**config.mk**
```make
export PLATFORM = ihp-sg13g2
export DESIGN_NAME = spi_slave_core
export DESIGN_NICKNAME = d
export VERILOG_FILES = /design/src/rtl/spi_slave_core.sv
export SDC_FILE = /design/constraint.sdc
export NUM_CORES = 1
export LEC_CHECK = 0
export ABC_AREA = 1
export BUFFER_PORTS_ARGS = -buffer_cell sg13g2_buf_2
export CORE_UTILIZATION = 50
export CTS_CLUSTER_SIZE = 7
export DETAILED_ROUTE_END_ITERATION = 16
export MAX_ROUTING_LAYER = Metal4
export PLACE_DENSITY = 0.77
export SLEW_MARGIN = 5
export SYNTH_ARGS = -nofsm -noshare
export SYNTH_HDL_FRONTEND = slang
export SYNTH_SLANG_ARGS = --single-unit
```
**constraint.sdc**
```tcl
create_clock -name PCLK -period 1.13 [get_ports PCLK]
set_input_delay 0 -clock PCLK [delete_from_list [all_inputs] [get_ports PCLK]]
set_output_delay 0 -clock PCLK [all_outputs]
set_load 0.05 [all_outputs]
```
**src/rtl/spi_slave_core.sv**
```systemverilog
// spi_slave_core: SPI responder with SCK/MOSI/SS synchronised into PCLK and valid/ready byte interfaces
//   Optional feature macro SPI_SLV_RXFIFO_EN: RX storage becomes a FIFO_DEPTH-entry FIFO (else one holding register).
//   Ports: PCLK/PRESET clock and asynchronous active-high reset; CPOL/CPHA mode, latched at SS fall;
//   SCK/MOSI/SS in, MISO/MISO_OE out; TXDATA/TXVALID/TXREADY transmit holding register;
//   RXDATA/RXVALID/RXREADY receive storage; RXOVR/TXUND one-cycle error pulses; BUSY while selected.
module spi_slave_core #(
  parameter int DW = 8,
  parameter int FIFO_DEPTH = 4
) (
  input  logic          PCLK,
  input  logic          PRESET,
  input  logic          CPOL,
  input  logic          CPHA,
  input  logic          SCK,
  input  logic          MOSI,
  input  logic          SS,
  output logic          MISO,
  output logic          MISO_OE,
  input  logic [DW-1:0] TXDATA,
  input  logic          TXVALID,
  output logic          TXREADY,
  output logic [DW-1:0] RXDATA,
  output logic          RXVALID,
  input  logic          RXREADY,
  output logic          RXOVR,
  output logic          TXUND,
  output logic          BUSY
);
  localparam int CW = $clog2(DW);
  localparam logic [CW-1:0] LAST = CW'(DW - 1);
  typedef enum logic {IDLE, ACTIVE} state_t;
  state_t state, state_nx;
  logic [1:0] sck_s, mosi_s, ss_s;
  logic sck_d, ss_d, cpol_l, cpha_l, drv, hold_full;
  logic [DW-1:0] tx_shift, rx_shift, tx_hold, rx_nx;
  logic [CW-1:0] bit_cnt;
  logic ss_fall, ss_rise, act, rise, fall, lead, trail, samp, shft;
  logic push, start, reload, consume, load, pop, wr;
  assign ss_fall = ss_d & ~ss_s[1];
  assign ss_rise = ~ss_d & ss_s[1];
  assign rise = ~sck_d & sck_s[1];
  assign fall = sck_d & ~sck_s[1];
  assign act = state == ACTIVE && !ss_rise;
  assign lead = act && (cpol_l ? fall : rise);
  assign trail = act && (cpol_l ? rise : fall);
  assign samp = cpha_l ? trail : lead;
  assign shft = cpha_l ? lead : trail;
  assign push = samp && bit_cnt == LAST;
  assign start = state == IDLE && ss_fall;
  // CPHA=0 reloads on the trailing edge that follows the wrap; CPHA=1 reloads at the last sample
  assign reload = cpha_l ? push : trail && bit_cnt == '0;
  assign consume = start || reload;
  assign load = TXVALID && !hold_full;
  assign pop = RXVALID && RXREADY;
  assign rx_nx = {rx_shift[DW-2:0], mosi_s[1]};
  assign BUSY = state == ACTIVE;
  assign MISO_OE = BUSY;
  // CPHA=1 holds MISO low until the first leading edge of the selection
  assign MISO = BUSY && (!cpha_l || drv) && tx_shift[DW-1];
  assign TXREADY = !hold_full;
  always_ff @(posedge PCLK or posedge PRESET)
    if (PRESET) state <= IDLE;
    else state <= state_nx;
  always_comb state_nx = state == IDLE ? (ss_fall ? ACTIVE : IDLE) : (ss_rise ? IDLE : ACTIVE);
  always_ff @(posedge PCLK or posedge PRESET)
    if (PRESET) begin
      sck_s <= '0;
      mosi_s <= '0;
      ss_s <= '0;
      sck_d <= 1'b0;
      ss_d <= 1'b0;
      cpol_l <= 1'b0;
      cpha_l <= 1'b0;
      drv <= 1'b0;
      hold_full <= 1'b0;
      tx_hold <= '0;
      tx_shift <= '0;
      rx_shift <= '0;
      bit_cnt <= '0;
      RXOVR <= 1'b0;
      TXUND <= 1'b0;
    end else begin
      sck_s <= {sck_s[0], SCK};
      mosi_s <= {mosi_s[0], MOSI};
      ss_s <= {ss_s[0], SS};
      sck_d <= sck_s[1];
      ss_d <= ss_s[1];
      if (start) begin
        cpol_l <= CPOL;
        cpha_l <= CPHA;
      end
      drv <= (start || ss_rise) ? 1'b0 : (drv || lead);
      if (start || ss_rise) bit_cnt <= '0;
      else if (samp) bit_cnt <= push ? '0 : bit_cnt + 1'b1;
      if (samp) rx_shift <= rx_nx;
      // the first CPHA=1 leading edge of a frame presents the MSB instead of shifting it out
      if (consume) tx_shift <= hold_full ? tx_hold : '0;
      else if (shft && !(cpha_l && bit_cnt == '0)) tx_shift <= tx_shift << 1;
      if (load) tx_hold <= TXDATA;
      hold_full <= load || (hold_full && !consume);
      TXUND <= consume && !hold_full;
      RXOVR <= push && !wr;
    end
`ifdef SPI_SLV_RXFIFO_EN
  localparam int AW = $clog2(FIFO_DEPTH);
  localparam int NW = AW + 1;
  logic [DW-1:0] mem [FIFO_DEPTH];
  logic [AW-1:0] wp, rp;
  logic [NW-1:0] cnt;
  assign wr = push && (cnt != NW'(FIFO_DEPTH) || pop);
  assign RXVALID = cnt != '0;
  assign RXDATA = mem[rp];
  always_ff @(posedge PCLK or posedge PRESET)
    if (PRESET) begin
      mem <= '{default: '0};
      wp <= '0;
      rp <= '0;
      cnt <= '0;
    end else begin
      if (wr) begin
        mem[wp] <= rx_nx;
        wp <= wp + 1'b1;
      end
      if (pop) rp <= rp + 1'b1;
      cnt <= cnt + NW'(wr) - NW'(pop);
    end
`else
  assign wr = push && (!RXVALID || RXREADY);
  always_ff @(posedge PCLK or posedge PRESET)
    if (PRESET) begin
      RXVALID <= 1'b0;
      RXDATA <= '0;
    end else begin
      RXVALID <= wr || (RXVALID && !pop);
      if (wr) RXDATA <= rx_nx;
    end
`endif
endmodule

```
**ihp-sg13g2_excerpts/config.mk**
```make
# Excerpt of ihp-sg13g2/config.mk
# The design's config.mk overrides what is set with ?=.
export DONT_USE_CELLS += \
sg13g2_lgcp_1 \
sg13g2_sighold \
sg13g2_slgcp_1 \
sg13g2_dfrbp_2
export CORE_MARGIN ?= 17.5
export PLACE_DENSITY ?= 0.65
export MIN_ROUTING_LAYER    ?= Metal2
export MAX_ROUTING_LAYER    ?= Metal5
```
**ihp-sg13g2_excerpts/tech.lef**
```lef
# Excerpt of ihp-sg13g2/lef/sg13g2_tech.lef
LAYER Metal2
  TYPE ROUTING ;
  DIRECTION VERTICAL ;
  PITCH 0.48 ;
  WIDTH 0.20 ;
END Metal2
LAYER Metal3
  TYPE ROUTING ;
  DIRECTION HORIZONTAL ;
  PITCH 0.42 ;
  WIDTH 0.20 ;
END Metal3
LAYER Metal4
  TYPE ROUTING ;
  DIRECTION VERTICAL ;
  PITCH 0.48 ;
  WIDTH 0.20 ;
END Metal4
LAYER Metal5
  TYPE ROUTING ;
  DIRECTION HORIZONTAL ;
  PITCH 0.42 ;
  WIDTH 0.20 ;
END Metal5
# Excerpt of ihp-sg13g2/lef/sg13g2_stdcell.lef
SITE CoreSite
  CLASS CORE ;
  SIZE 0.48 BY 3.78 ;
END CoreSite
```
**ihp-sg13g2_excerpts/setRC.tcl**
```tcl
# Excerpt of ihp-sg13g2/setRC.tcl
# Resistance in kohm and capacitance in pF, per um of wire. Final timing uses extracted values instead.
set_layer_rc -layer Metal2 -resistance 2.53519E-03 -capacitance 1.69121E-04
set_layer_rc -layer Metal3 -resistance 1.54329E-03 -capacitance 1.82832E-04
set_layer_rc -layer Metal4 -resistance 6.31424E-04 -capacitance 1.66454E-04
set_layer_rc -layer Metal5 -resistance 6.84051E-04 -capacitance 8.57431E-05
set_wire_rc -signal -resistance 2.07259E-03 -capacitance 1.73072E-04
set_wire_rc -clock -resistance 2.48603E-03 -capacitance 1.44812E-04
```
**ihp-sg13g2_excerpts/cells.lib**
```liberty
/* Excerpt of the cell library that the flow read, with its values unchanged. It holds, for a
   selection of cell families, the type with the most instances after synthesis of the first run.
   Some cells of the worst setup path after layout of the first run are included. Some of that
   path's arcs have their delay table, with only the index points near the path's slews and loads.
   Everything else is left out. */
/* ihp-sg13g2/lib/sg13g2_stdcell_typ_1p20V_25C.lib */
library (sg13g2_stdcell_typ_1p20V_25C) {
  delay_model : table_lookup;
  capacitive_load_unit (1,pf);
  leakage_power_unit : "1pW";
  time_unit : "1ns";
  voltage_unit : "1V";
  nom_temperature : 25;
  nom_voltage : 1.2;
  operating_conditions (sg13g2_stdcell_typ_1p20V_25C) {
    process : 1;
    temperature : 25;
    voltage : 1.2;
  }
  lu_table_template (TIMING_DELAY_7x7ds1) {
    variable_1 : input_net_transition;
    variable_2 : total_output_net_capacitance;
  }
  cell (sg13g2_a21oi_2) {
    area : 14.5152;
    pin (Y) {
      direction : "output";
      function : "!((A1*A2)+B1)";
      timing () {
        related_pin : "A1";
        timing_sense : negative_unate;
        timing_type : combinational;
        cell_rise (TIMING_DELAY_7x7ds1) {
          index_1 ("0.0186, 0.0966");
          index_2 ("0.001, 0.0468");
          values ( \
            "0.0426892, 0.17852", \
            "0.0672979, 0.210893" \
          );
        }
      }
    }
    pin (A1) {
      direction : "input";
      capacitance : 0.00581304;
      rise_capacitance : 0.00575811;
      fall_capacitance : 0.00586796;
    }
    pin (A2) {
      direction : "input";
      capacitance : 0.00608028;
      rise_capacitance : 0.00617136;
      fall_capacitance : 0.0059892;
    }
    pin (B1) {
      direction : "input";
      capacitance : 0.00564011;
      rise_capacitance : 0.00578165;
      fall_capacitance : 0.00549856;
    }
  }
  cell (sg13g2_dfrbpq_1) {
    area : 48.9888;
    cell_leakage_power : 510.516;
    pin (Q) {
      direction : "output";
      function : "IQ";
    }
    pin (CLK) {
      direction : "input";
      capacitance : 0.00276968;
      rise_capacitance : 0.00296935;
      fall_capacitance : 0.00253673;
    }
    pin (D) {
      direction : "input";
      capacitance : 0.00141962;
      rise_capacitance : 0.00140953;
      fall_capacitance : 0.00142972;
    }
    pin (RESET_B) {
      direction : "input";
      capacitance : 0.00508666;
      rise_capacitance : 0.00509659;
      fall_capacitance : 0.00507838;
    }
    ff (IQ,IQN) {
      clear : "RESET_B'";
      clocked_on : "CLK";
      next_state : "D";
    }
  }
  cell (sg13g2_dfrbpq_2) {
    area : 50.8032;
    pin (Q) {
      direction : "output";
      function : "IQ";
      timing () {
        related_pin : "CLK";
        timing_sense : non_unate;
        timing_type : rising_edge;
        cell_rise (TIMING_DELAY_7x7ds1) {
          index_1 ("0.0186, 0.0966");
          index_2 ("0.001, 0.0468");
          values ( \
            "0.167479, 0.239245", \
            "0.205028, 0.276785" \
          );
        }
      }
    }
    pin (CLK) {
      direction : "input";
      capacitance : 0.00277906;
      rise_capacitance : 0.00297907;
      fall_capacitance : 0.00254571;
    }
    pin (D) {
      direction : "input";
      capacitance : 0.00142328;
      rise_capacitance : 0.00141333;
      fall_capacitance : 0.00143324;
    }
    pin (RESET_B) {
      direction : "input";
      capacitance : 0.00513072;
      rise_capacitance : 0.00514108;
      fall_capacitance : 0.00512209;
    }
    ff (IQ,IQN) {
      clear : "RESET_B'";
      clocked_on : "CLK";
      next_state : "D";
    }
  }
  cell (sg13g2_inv_1) {
    area : 5.4432;
    cell_leakage_power : 63.0032;
    pin (Y) {
      direction : "output";
      function : "!(A)";
    }
    pin (A) {
      direction : "input";
      capacitance : 0.00286745;
      rise_capacitance : 0.0029192;
      fall_capacitance : 0.00281571;
    }
  }
  cell (sg13g2_inv_2) {
    area : 7.2576;
    pin (Y) {
      direction : "output";
      function : "!(A)";
      timing () {
        related_pin : "A";
        timing_sense : negative_unate;
        timing_type : combinational;
        cell_fall (TIMING_DELAY_7x7ds1) {
          index_1 ("0.0186, 0.0966");
          index_2 ("0.001, 0.0468");
          values ( \
            "0.0173028, 0.0716669", \
            "0.0342181, 0.117249" \
          );
        }
      }
    }
    pin (A) {
      direction : "input";
      capacitance : 0.00567488;
      rise_capacitance : 0.0057764;
      fall_capacitance : 0.00557335;
    }
  }
  cell (sg13g2_nand2_2) {
    area : 10.8864;
    pin (Y) {
      direction : "output";
      function : "!(A*B)";
      timing () {
        related_pin : "B";
        timing_sense : negative_unate;
        timing_type : combinational;
        cell_rise (TIMING_DELAY_7x7ds1) {
          index_1 ("0.0966, 0.174");
          index_2 ("0.001, 0.0468");
          values ( \
            "0.0487727, 0.133504", \
            "0.0611994, 0.168046" \
          );
        }
      }
    }
    pin (A) {
      direction : "input";
      capacitance : 0.00559162;
      rise_capacitance : 0.00568422;
      fall_capacitance : 0.00549903;
    }
    pin (B) {
      direction : "input";
      capacitance : 0.00571313;
      rise_capacitance : 0.00595231;
      fall_capacitance : 0.00547395;
    }
  }
  cell (sg13g2_nor2_1) {
    area : 7.2576;
    cell_leakage_power : 82.9235;
    pin (Y) {
      direction : "output";
      function : "!(A+B)";
    }
    pin (A) {
      direction : "input";
      capacitance : 0.00304068;
      rise_capacitance : 0.00301218;
      fall_capacitance : 0.00306918;
    }
    pin (B) {
      direction : "input";
      capacitance : 0.00291906;
      rise_capacitance : 0.00299277;
      fall_capacitance : 0.00284534;
    }
  }
  cell (sg13g2_o21ai_1) {
    area : 9.072;
    cell_leakage_power : 126.64;
    pin (Y) {
      direction : "output";
      function : "!((A1+A2)*B1)";
    }
    pin (A1) {
      direction : "input";
      capacitance : 0.00337155;
      rise_capacitance : 0.00346418;
      fall_capacitance : 0.00327892;
    }
    pin (A2) {
      direction : "input";
      capacitance : 0.0033406;
      rise_capacitance : 0.00352754;
      fall_capacitance : 0.00315366;
    }
    pin (B1) {
      direction : "input";
      capacitance : 0.00320963;
      rise_capacitance : 0.00329962;
      fall_capacitance : 0.00311964;
    }
  }
}
```
The excerpt's cells in the synthesized netlist of the first run --
Instances and area:
- dfrbpq_1 | count 50, area of all instances 2449.4 um2
- o21ai_1 | count 19, area of all instances 172.4 um2
- inv_1 | count 18, area of all instances 98.0 um2
- nor2_1 | count 16, area of all instances 116.1 um2
- nand2_2 | count 5, area of all instances 54.4 um2
- inv_2 | count 3, area of all instances 21.8 um2
- a21oi_2 | count 1, area of all instances 14.5 um2
- types not in the excerpt (15) | count 79, area of all instances 843.7 um2
- all cells | count 191, area of all instances 3770.3 um2

Worst setup path after layout of the first run, arc by arc --
With extracted wires. A load is pins plus wire; the timer also models wire resistance, so a delay can differ from the table's value at that load.
Launch: path type reg-to-reg, launch clock arrival 0.2305 ns
Arc by arc:
- dfrbpq_2 | pins CLK to Q, transitions rise to rise, wire delay to the input 0.0000 ns, input transition 0.0480 ns, fanout 3, load 0.0197 pF, cell delay 0.2109 ns, output arrival 0.4414 ns
- inv_4 | pins A to Y, transitions rise to fall, wire delay to the input 0.0001 ns, input transition 0.0523 ns, fanout 2, load 0.0126 pF, cell delay 0.0316 ns, output arrival 0.4731 ns
- a21oi_2 | pins A1 to Y, transitions fall to rise, wire delay to the input 0.0001 ns, input transition 0.0208 ns, fanout 3, load 0.0154 pF, cell delay 0.0861 ns, output arrival 0.5593 ns
- inv_2 | pins A to Y, transitions rise to fall, wire delay to the input 0.0002 ns, input transition 0.0890 ns, fanout 2, load 0.0109 pF, cell delay 0.0499 ns, output arrival 0.6094 ns
- nor2_2 | pins B to Y, transitions fall to rise, wire delay to the input 0.0001 ns, input transition 0.0336 ns, fanout 2, load 0.0101 pF, cell delay 0.0638 ns, output arrival 0.6732 ns
- nand3b_1 | pins B to Y, transitions rise to fall, wire delay to the input 0.0002 ns, input transition 0.0603 ns, fanout 2, load 0.0116 pF, cell delay 0.1362 ns, output arrival 0.8096 ns
- nand2_2 | pins B to Y, transitions fall to rise, wire delay to the input 0.0001 ns, input transition 0.1218 ns, fanout 2, load 0.0091 pF, cell delay 0.0691 ns, output arrival 0.8788 ns
- nand2_2 | pins A to Y, transitions rise to fall, wire delay to the input 0.0000 ns, input transition 0.0494 ns, fanout 2, load 0.0100 pF, cell delay 0.0574 ns, output arrival 0.9362 ns
- nor2b_2 | pins A to Y, transitions fall to rise, wire delay to the input 0.0001 ns, input transition 0.0454 ns, fanout 3, load 0.0246 pF, cell delay 0.1104 ns, output arrival 1.0467 ns
- buf_8 | pins A to X, transitions rise to rise, wire delay to the input 0.0004 ns, input transition 0.1181 ns, fanout 6, load 0.0337 pF, cell delay 0.1135 ns, output arrival 1.1606 ns
- nand2_2 | pins A to Y, transitions rise to fall, wire delay to the input 0.0002 ns, input transition 0.0336 ns, fanout 1, load 0.0081 pF, cell delay 0.0480 ns, output arrival 1.2088 ns
- o21ai_1 | pins B1 to Y, transitions fall to rise, wire delay to the input 0.0002 ns, input transition 0.0401 ns, fanout 1, load 0.0054 pF, cell delay 0.0492 ns, output arrival 1.2582 ns
End of the path: arrival time 1.2583 ns, required time 1.2274 ns, path slack -0.0309 ns

==> run_results.csv, run 1 <==
group,metric,value,unit
timing,hold_violations,0,
finish,final_cell_mix,"dfrbpq_1, buf_2, buf_1",
finish,diodes,0,
global_routing,track_usage,7.84,%
power_and_ir_drop,p_leak,183,nW
drt,route.metal4.wl,191,um
critical_path,critPathRequiredTime,1.23,ns
clocking,cts_tree,"built",
clocking,cts.sinks,50,
drt,wirelength_metal2,3.31,mm
synthesis,avgSynthCellArea,19.7,um^2
synthesis,synth_nets,208,
synthesis,synth-seq-area-share,65.0,%
finish,final_common_cell,"dfrbpq_1",
floorplanning,die_w,122,um
finish,n_fill_cell,349,
placement,gp_congestion,0.608,
drt,viasPerCell,5.43,
finish,fin_util,66.5,%
critical_path,worstRegToRegCells,11,
outcome,failed_checks,"setup timing",
floorplanning,fp.dieArea,14800,um^2
clocking,numCtsBuffers,9,
timing,rsz0062_at_grt,"true",
global_routing,antenna_found_initial,0,
critical_path,cp_cell_sequence,"inv_4 > a21oi_2 > inv_2 > nor2_2 > nand3b_1 > nand2_2 > nand2_2 > nor2b_2 > buf_8 > nand2_2 > o21ai_1",
synthesis,yosys_warnings,1,
timing,timing.final.ws_setup,-0.0309,ns
clocking,clk_path_buf_depth,2,
timing,fin_crit,1.16,ns
floorplanning,coreArea,7190,um^2
clocking,worstSkewPairLatency,0.23,ns
floorplanning,initial_core_util,52.5,%
power_and_ir_drop,cellPowerDensity,958,nW/um^2
finish,drive_above_1_share,29.0,%
global_routing,grt_pass1_wl,9.28,mm
timing,drv_slew,0,
global_routing,grt_max_degree,9,
floorplanning,io_pins,32,
synthesis,ys_seq_elements,50,
synthesis,synth_top_cell_by_area,"dfrbpq_1",
floorplanning,taps,0,
drt,dr_total_vias,1514,
finish,fin_cells,279,
critical_path,critical-path-max-stage-delay,0.21,ns
drt,wl_per_cell,21.3,um
timing,relSlewSlack,89.5,%
placement,numPortBuffers,31,
drt,route.metal3.wl,2.45,mm
drt,drt_wl_total,5.95,mm
global_routing,grt_pass1_vias,1610,
floorplanning,fp.dieH,122,um
synthesis,netlist_top_cells_area,"dfrbpq_1, mux2_1, o21ai_1, a21oi_1, nand3_1",
critical_path,start_kind,"flip-flop",
timing,drv_fanout,0,
power_and_ir_drop,power,4.58,mW
critical_path,crit_fanout,6,
synthesis,synth_top_area_share,65.0,%
drt,initialDrtViolationCount,67,
drt,drc_errors,0,
placement,dpl.cell_count,235,
synthesis,synthCells,191,
finish,final-seq-area,2450,um^2
placement,dp_hpwl,4.20,mm
worst_hold_path,min_path_type,"input port to async pin",
clocking,clk_pin_slew,0.05,ns
clocking,ctsHtreeMaxLevel,3,
floorplanning,rows,22,
drt,dr.pass1.iters,4,
job,cap_viol_max_count,0,
critical_path,cpMostUsedCell,"nand2_2",
critical_path,cp_data_arrival_time,1.26,ns
critical_path,endpoint_kind,"flip-flop",
drt,ant_nets,0,
critical_path,crit_slowest_cell,"dfrbpq_2",
critical_path,critPathKind,"flip-flop to flip-flop",
power_and_ir_drop,peakVddDrop,6760,uV
finish,layout.nets,291,
finish,multi_input_area,1190,um^2
timing,worst_pin_slew,0.262,ns
timing,finalClockSkew,0.00470,ns
synthesis,syn_area,3770,um^2
outcome,status,"complete, but fails checks",
finish,area_delta_synth_final,26.8,%
clocking,cts_root_buffer,"buf_4",
synthesis,synthDistinctLibCells,22,
timing,setup_viol,7,
global_routing,overflow,0,
timing,timing.fmax,0.861,GHz
timing,fin_crit_sh,103,%
through the flow:
step | worst slack (ns) | TNS (ns) | hold slack (ns) | area, um^2
floorplan | -0.0398 | -0.218 | 0.0322 | 3770
global placement | 0.0257 | 0 | 0.0906 | 4160
detailed placement | -0.0407 | -0.200 | 0.0915 | 4160
CTS | 0.00759 | 0 | 0.108 | 4620
global route | -0.135 | -1.81 | 0.105 | 4780
finish | -0.0309 | -0.0802 | 0.114 | 4780
per-layer routing:
metal / part of all wire [%] / vias up / global-route usage [%]
Metal5: 0 / - / -
Metal4: 3.2 / 0 / 0
Metal3: 41 / 28 / 8.85
Metal2: 56 / 635 / 14.4
Metal1: - / 851 / -
registers in the layout (all words and copies together), names as in the netlist:
signal,flops
rx_shift,7
cpol_l,1
TXUND,1
cpha_l,1
tx_hold,8
ss_d,1
RXDATA,8
sck_d,1
sck_s,2
hold_full,1
BUSY,1
tx_shift,8
ss_s,2
bit_cnt,3
RXOVR,1
drv,1
RXVALID,1
mosi_s,2
final timing paths:
| check | start | to | slack (ns) |
|---|---|---|---|
| worst max register to register | ss_d$_DFF_PP0_ | RXDATA[4]$_DFFE_PP0P_ | -0.03 |
| worst min register to register | sck_s[0]$_DFF_PP0_ | sck_s[1]$_DFF_PP0_ | 0.20 |
| max in group asynchronous | PRESET | drv$_DFF_PP0_ | 0.72 |
| min in group PCLK | TXVALID | tx_hold[3]$_DFFE_PP0P_ | 0.15 |
| worst max-delay path | ss_d$_DFF_PP0_ | RXDATA[4]$_DFFE_PP0P_ | -0.03 |
| worst min-delay path | PRESET | tx_shift[3]$_DFFE_PP0P_ | 0.11 |
synthesized netlist by cell type, drive strengths merged:
cell type  count
nand2         17
mux2          14
nor3           4
o21ai         19
nand3b         1
dfrbpq        50
nor2          17
a21oi         16
inv           21
and2           1
nor2b          5
buf            8
nand2b         2
nand4          2
nand3         14
area by class of cell:
class / count / area share [%]
clock inverter: 6 / 0.683
inverter: 21 / 2.66
clock buffer: 10 / 2.89
sequential: 50 / 51.4
multi-input combinational: 112 / 24.9
timing repair buffer: 80 / 17.5
critical path: cells and delay by family, from the launching register on:
kind / cells / cell delay [ns]
and+or+nand+nor: 6 / 0.49
AOI/OAI and AO/OA: 2 / 0.14
DFF: 1 / 0.21
buffers and inverters: 3 / 0.19
logic make-up after synthesis:
group	share of synthesized area, %
simple gates	14.5
flops	65.0
buf+inv	5.25
compound gates	8.57
mux	6.74
power by group:
| part | switching [mW] | internal, mW |
|---|---|---|
| Combinational | 0.337 | 0.357 |
| Clock | 0.368 | 0.319 |
| Sequential | 0.195 | 3.00 |
repair_timing:
item | 4_1_cts | 5_1_grt
hold buffers | 14 | 0
endpoints found under the setup margin | 11 | 27
endpoints found under the hold margin | 15 | 0
gates resized for setup | 5 | 22
setup buffers | 5 | 10
pin swaps | 0 | 6
Power figures use the tool's default switching activity.
==> run 2: changes to the inputs <==
--- a/config.mk
+++ b/config.mk
@@ -7,11 +7,11 @@
 export LEC_CHECK = 0
 export ABC_AREA = 1
 export BUFFER_PORTS_ARGS = -buffer_cell sg13g2_buf_2
-export CORE_UTILIZATION = 50
+export CORE_UTILIZATION = 58
 export CTS_CLUSTER_SIZE = 7
 export DETAILED_ROUTE_END_ITERATION = 16
 export MAX_ROUTING_LAYER = Metal4
-export PLACE_DENSITY = 0.77
+export PLACE_DENSITY = 0.84
 export SLEW_MARGIN = 5
 export SYNTH_ARGS = -nofsm -noshare
 export SYNTH_HDL_FRONTEND = slang
==> constraint.sdc (replaced) <==
create_clock -name PCLK -period 1.4 [get_ports PCLK]
set_input_delay 0 -clock PCLK [delete_from_list [all_inputs] [get_ports PCLK]]
set_output_delay 0 -clock PCLK [all_outputs]
set_load 0.05 [all_outputs]
==> run_results.csv, run 2 (synthesis results as in run 1) <==
group,metric,value,unit
timing,relSlewSlack,89.5,%
clocking,ctsHtreeMaxLevel,3,
timing,worst_pin_slew,0.263,ns
clocking,clk_path_buf_depth,2,
finish,drive_above_1_share,20.7,%
floorplanning,rows,20,
drt,drt_wl_total,5.47,mm
drt,ant_nets,0,
timing,hold_violations,0,
drt,wirelength_metal2,3.01,mm
global_routing,grt_max_degree,9,
critical_path,r2r_start,"BUSY$_DFF_PP0_",
critical_path,critPathRequiredTime,1.50,ns
floorplanning,taps,0,
power_and_ir_drop,peakVddDrop,6530,uV
global_routing,antenna_found_initial,0,
finish,diodes,0,
power_and_ir_drop,swShare,19.1,%
global_routing,grt_pass1_vias,1516,
critical_path,start_kind,"flip-flop",
clocking,clk_pin_slew,0.05,ns
drt,route.metal4.wl,211,um
outcome,status,"finished clean",
clocking,cts_tree,"built",
placement,dp_hpwl,4.02,mm
clocking,cts.sinks,50,
power_and_ir_drop,p_leak,130,nW
timing,drv_fanout,0,
timing,fin_crit,1.26,ns
finish,area_delta_synth_final,19.7,%
clocking,numCtsBuffers,9,
drt,dr.pass1.iters,4,
power_and_ir_drop,intPower,2.93,mW
drt,viasPerCell,5.69,
drt,drc_errors,0,
critical_path,crit_start,"BUSY$_DFF_PP0_",
global_routing,overflow,0,
timing,setup_tns,0,ns
power_and_ir_drop,pwr-share-comb,14.2,%
global_routing,track_usage,8.24,%
critical_path,endpoint_kind,"flip-flop",
critical_path,cp_data_arrival_time,1.36,ns
drt,route.metal3.wl,2.26,mm
timing,drv_slew,0,
power_and_ir_drop,cellPowerDensity,803,nW/um^2
floorplanning,io_pins,32,
placement,numPortBuffers,31,
finish,top_regs,"RXDATA: 8 flops, tx_hold: 8 flops, tx_shift: 8 flops",
worst_hold_path,min_path_type,"input port to async pin",
finish,layout.nets,274,
power_and_ir_drop,p_switching,0.694,mW
timing,finalClockSkew,0.00356,ns
clocking,worstSkewPairLatency,0.22,ns
timing,fin_crit_sh,90.3,%
drt,dr_total_vias,1484,
power_and_ir_drop,clkPwrFrac,14.9,%
floorplanning,fp.dieArea,13400,um^2
power_and_ir_drop,seq_power_share,70.9,%
drt,initialDrtViolationCount,117,
critical_path,crit_fanout,8,
critical_path,critPathKind,"flip-flop to flip-flop",
power_and_ir_drop,power,3.63,mW
clocking,cts_root_buffer,"buf_4",
finish,fin_cells,261,
job,cap_viol_max_count,0,
finish,final_common_cell,"dfrbpq_1",
placement,dpl.cell_count,229,
floorplanning,fp.dieH,116,um
floorplanning,coreArea,6060,um^2
global_routing,grt_pass1_wl,9.02,mm
floorplanning,die_w,116,um
placement,gp_congestion,0.627,
finish,final_cell_mix,"dfrbpq_1, buf_2, inv_1",
timing,timing.fmax,0.791,GHz
floorplanning,initial_core_util,62.2,%
drt,wl_per_cell,21.0,um
clocking,post_cts_resized,0,
timing,setup_viol,0,
[run 2: area by class of cell]
cell class,count,area (um^2)
flip-flops and latches,50,2450
fillers,249,1550
multi-input cells,112,1120
repair buffers,63,659
clock buffers,9,131
inverters,21,120
clock inverters,6,32.7
[run 2: worst max-delay path, stage by stage (launching register included)]
cell and delay [ns]:
dfrbpq_1 0.22, inv_2 0.05, a21oi_2 0.12, inv_2 0.06, nor2_2 0.06, nand3b_1 0.13, nand2_2 0.08, nand2_2 0.08
nor2b_2 0.12, buf_4 0.15, nand2_1 0.05, o21ai_1 0.04
[run 2: worst paths after layout]
check | end | slack [ns] | cells after the start
min in group PCLK | mosi_s[1]$_DFF_PP0_ | 0.19 | 0
max in group asynchronous | tx_shift[6]$_DFFE_PP0P_ | 0.88 | 4
worst min register to register | mosi_s[1]$_DFF_PP0_ | 0.19 | 0
worst max register to register | RXDATA[3]$_DFFE_PP0P_ | 0.14 | 11
worst min-delay path | rx_shift[0]$_DFFE_PP0P_ | 0.07 | 2
worst max-delay path | RXDATA[3]$_DFFE_PP0P_ | 0.14 | 11
[run 2: through the flow]
step | utilization, % | setup WS, ns | area (um^2) | hold slack [ns]
final | 74.5 | 0.136 | 4510 | 0.0682
after global routing | 74.5 | -0.0122 | 4510 | 0.0677
after CTS | 74.3 | 0.138 | 4500 | 0.0617
after detailed placement | 67.5 | 0.155 | 4090 | 0.0910
after global placement | 67.5 | 0.207 | 4090 | 0.0914
after floorplan | - | 0.141 | 3770 | 0.0322
[run 2: power by group through the flow]
| stage | Combinational, mW | Sequential [mW] | Clock (mW) |
|---|---|---|---|
| after floorplan | 0.389 | 2.55 | 0 |
| after global placement | 0.467 | 2.59 | 0 |
| after detailed placement | 0.484 | 2.60 | 0 |
| after CTS | 0.512 | 2.58 | 0.554 |
| after global routing | 0.568 | 2.61 | 0.608 |
| final | 0.515 | 2.57 | 0.540 |
[run 2: repair_timing]
item | in CTS | in global routing
setup buffers | 0 | 2
hold buffers | 15 | 0
endpoints found under the hold margin | 16 | 0
setup endpoints to repair | 0 | 6
[run 2: routing by layer]
layer,global-route usage (%),vias to the layer above,part of all wire [%]
Metal1,-,808,-
Metal2,15.9,633,55
Metal3,8.46,43,41
Metal4,0.315,0,3.9
Metal5,-,-,0
==> run 3: changes to the inputs <==
==> constraint.sdc (replaced) <==
create_clock -name PCLK -period 1.4 [get_ports PCLK]
set_input_delay 0.14 -clock PCLK [delete_from_list [all_inputs] [get_ports PCLK]]
set_output_delay 0.14 -clock PCLK [all_outputs]
set_load 0.05 [all_outputs]
==> run_results.csv, run 3 (synthesis results as in run 1) <==
group,metric,value,unit
clocking,post_cts_resized,0,
critical_path,endpoint_kind,"flip-flop",
critical_path,crit_buf_inv,3,
drt,ant_nets,0,
timing,drv_slew,0,
worst_hold_path,min_from,"CPOL",
finish,area_delta_synth_final,14.6,%
timing,finalClockSkew,0.00504,ns
placement,numPortBuffers,31,
global_routing,overflow,0,
power_and_ir_drop,p_leak,139,nW
drt,dr.pass1.iters,4,
finish,final_common_cell,"dfrbpq_1",
timing,rsz0062_at_grt,"false",
critical_path,cp_cell_sequence,"inv_2 > a21oi_2 > inv_2 > nor2_2 > nand3b_1 > nand2_2 > nand2_2 > nor2b_2 > buf_4 > nand2_1 > o21ai_1",
critical_path,r2r_start,"BUSY$_DFF_PP0_",
timing,worst_pin_slew,0.255,ns
placement,gp_congestion,0.623,
worst_hold_path,min_path_cells,3,
drt,wl_per_cell,20.3,um
floorplanning,initial_core_util,62.2,%
drt,drt_wl_total,5.06,mm
drt,wirelength_metal2,2.75,mm
floorplanning,io_pins,32,
critical_path,critPathTopFamily,"simple AND/OR/NAND/NOR gates",
job,cap_viol_max_count,0,
worst_hold_path,hold_end,"cpol_l$_DFFE_PP0P_",
finish,drive_above_1_share,22.1,%
power_and_ir_drop,peakVddDrop,4910,uV
power_and_ir_drop,cellPowerDensity,834,nW/um^2
floorplanning,fp.dieH,116,um
outcome,status,"finished clean",
floorplanning,rows,20,
critical_path,critPathRequiredTime,1.50,ns
finish,final_cell_mix,"dfrbpq_1, buf_2, inv_1",
clocking,numCtsBuffers,9,
drt,dr_total_vias,1390,
finish,n_fill_cell,253,
floorplanning,die_w,116,um
global_routing,grt_pass1_vias,1493,
critical_path,critPathKind,"flip-flop to flip-flop",
timing,relSlewSlack,89.8,%
timing,fin_crit,1.25,ns
clocking,ctsHtreeMaxLevel,3,
global_routing,grt_max_degree,9,
placement,dp_hpwl,3.86,mm
clocking,cts_tree,"built",
critical_path,crit_slowest_cell,"dfrbpq_1",
critical_path,rrSetupSlack,0.15,ns
floorplanning,coreArea,6060,um^2
clocking,cts.sinks,50,
drt,viasPerCell,5.58,
critical_path,crit_start,"BUSY$_DFF_PP0_",
critical_path,cp_data_arrival_time,1.34,ns
worst_hold_path,min_path_type,"input port to flip-flop",
clocking,cts_root_buffer,"buf_4",
timing,drv_fanout,0,
global_routing,grt_pass1_wl,8.40,mm
timing,setup_tns,0,ns
floorplanning,fp.dieArea,13400,um^2
drt,route.metal3.wl,2.27,mm
timing,fin_crit_sh,89.0,%
timing,setup_viol,0,
clocking,worstSkewPairLatency,0.23,ns
drt,route.metal4.wl,49,um
critical_path,start_kind,"flip-flop",
finish,layout.nets,262,
timing,timing.fmax,0.803,GHz
global_routing,track_usage,7.82,%
power_and_ir_drop,power,3.60,mW
critical_path,crit_fanout,8,
finish,diodes,0,
drt,drc_errors,0,
clocking,clk_path_buf_depth,2,
timing,hold_violations,0,
drt,initialDrtViolationCount,81,
clocking,clk_pin_slew,0.05,ns
critical_path,worstRegToRegCells,11,
finish,top_regs,"RXDATA: 8 flops, tx_hold: 8 flops, tx_shift: 8 flops",
critical_path,critical-path-max-stage-delay,0.22,ns
global_routing,antenna_found_initial,0,
floorplanning,taps,0,
finish,fin_util,71.3,%
critical_path,r2r-end,"RXDATA[2]$_DFFE_PP0P_",
run 3: changes by cell type in the layout (fill, tap and decap cells not counted):
cell           change
buf_1              -1
buf_2              +1
dlygate4sd3_1     -12
run 3: layer usage:
metal / GRT usage, % / share of wire [%] / up-vias
Metal2: 14.3 / 54 / 595
Metal3: 8.82 / 45 / 8
Metal1: - / - / 787
Metal4: 0 / 0.97 / 0
Metal5: - / 0 / -
run 3: worst reg2reg max path, delay by kind of cell, from the launching register on:
family | cells | stage delay (ns)
compound gates | 2 | 0.16
buf+inv | 3 | 0.26
flops | 1 | 0.22
simple gates | 6 | 0.49
run 3: metrics by stage:
stage	worst slack [ns]	area [um^2]	cells	hold slack [ns]
floorplan	0.141	3770	191	0.172
global placement	0.204	4090	229	0.185
detailed placement	0.134	4090	229	0.184
CTS	0.115	4310	247	0.0787
global route	0.0278	4320	249	0.0679
finish	0.154	4320	249	0.0849
run 3: where the power goes:
| part | internal, mW | total (mW) | switching, mW |
|---|---|---|---|
| clock | 0.250 | 0.550 | 0.301 |
| sequential | 2.42 | 2.56 | 0.141 |
| combinational | 0.243 | 0.492 | 0.249 |
| total | 2.91 | 3.60 | 0.691 |
run 3: final cells by class:
class	count	area, um^2	area share, %
Clock buffer	9	131	3.02
Clock inverter	6	32.7	0.756
Inverter	21	120	2.77
Multi-Input combinational cell	112	1120	26.0
Sequential cell	50	2450	56.7
Timing Repair Buffer	51	464	10.8
run 3: timing repair:
| item | CTS | global route |
|---|---|---|
| hold endpoints to repair | 3 | 0 |
| setup buffers | 0 | 2 |
| hold buffers | 3 | 0 |
| setup endpoints to repair | 0 | 4 |
run 3: worst max-delay path by stage:
stage / to / cells after the start / slack [ns]
floorplan: RXDATA[1]$_DFFE_PP0P_ / 11 / 0.14
global placement: RXDATA[2]$_DFFE_PP0P_ / 11 / 0.20
detailed placement: RXDATA[2]$_DFFE_PP0P_ / 11 / 0.13
CTS: RXDATA[2]$_DFFE_PP0P_ / 11 / 0.12
global route: RXDATA[2]$_DFFE_PP0P_ / 11 / 0.03
finish: RXDATA[2]$_DFFE_PP0P_ / 11 / 0.15
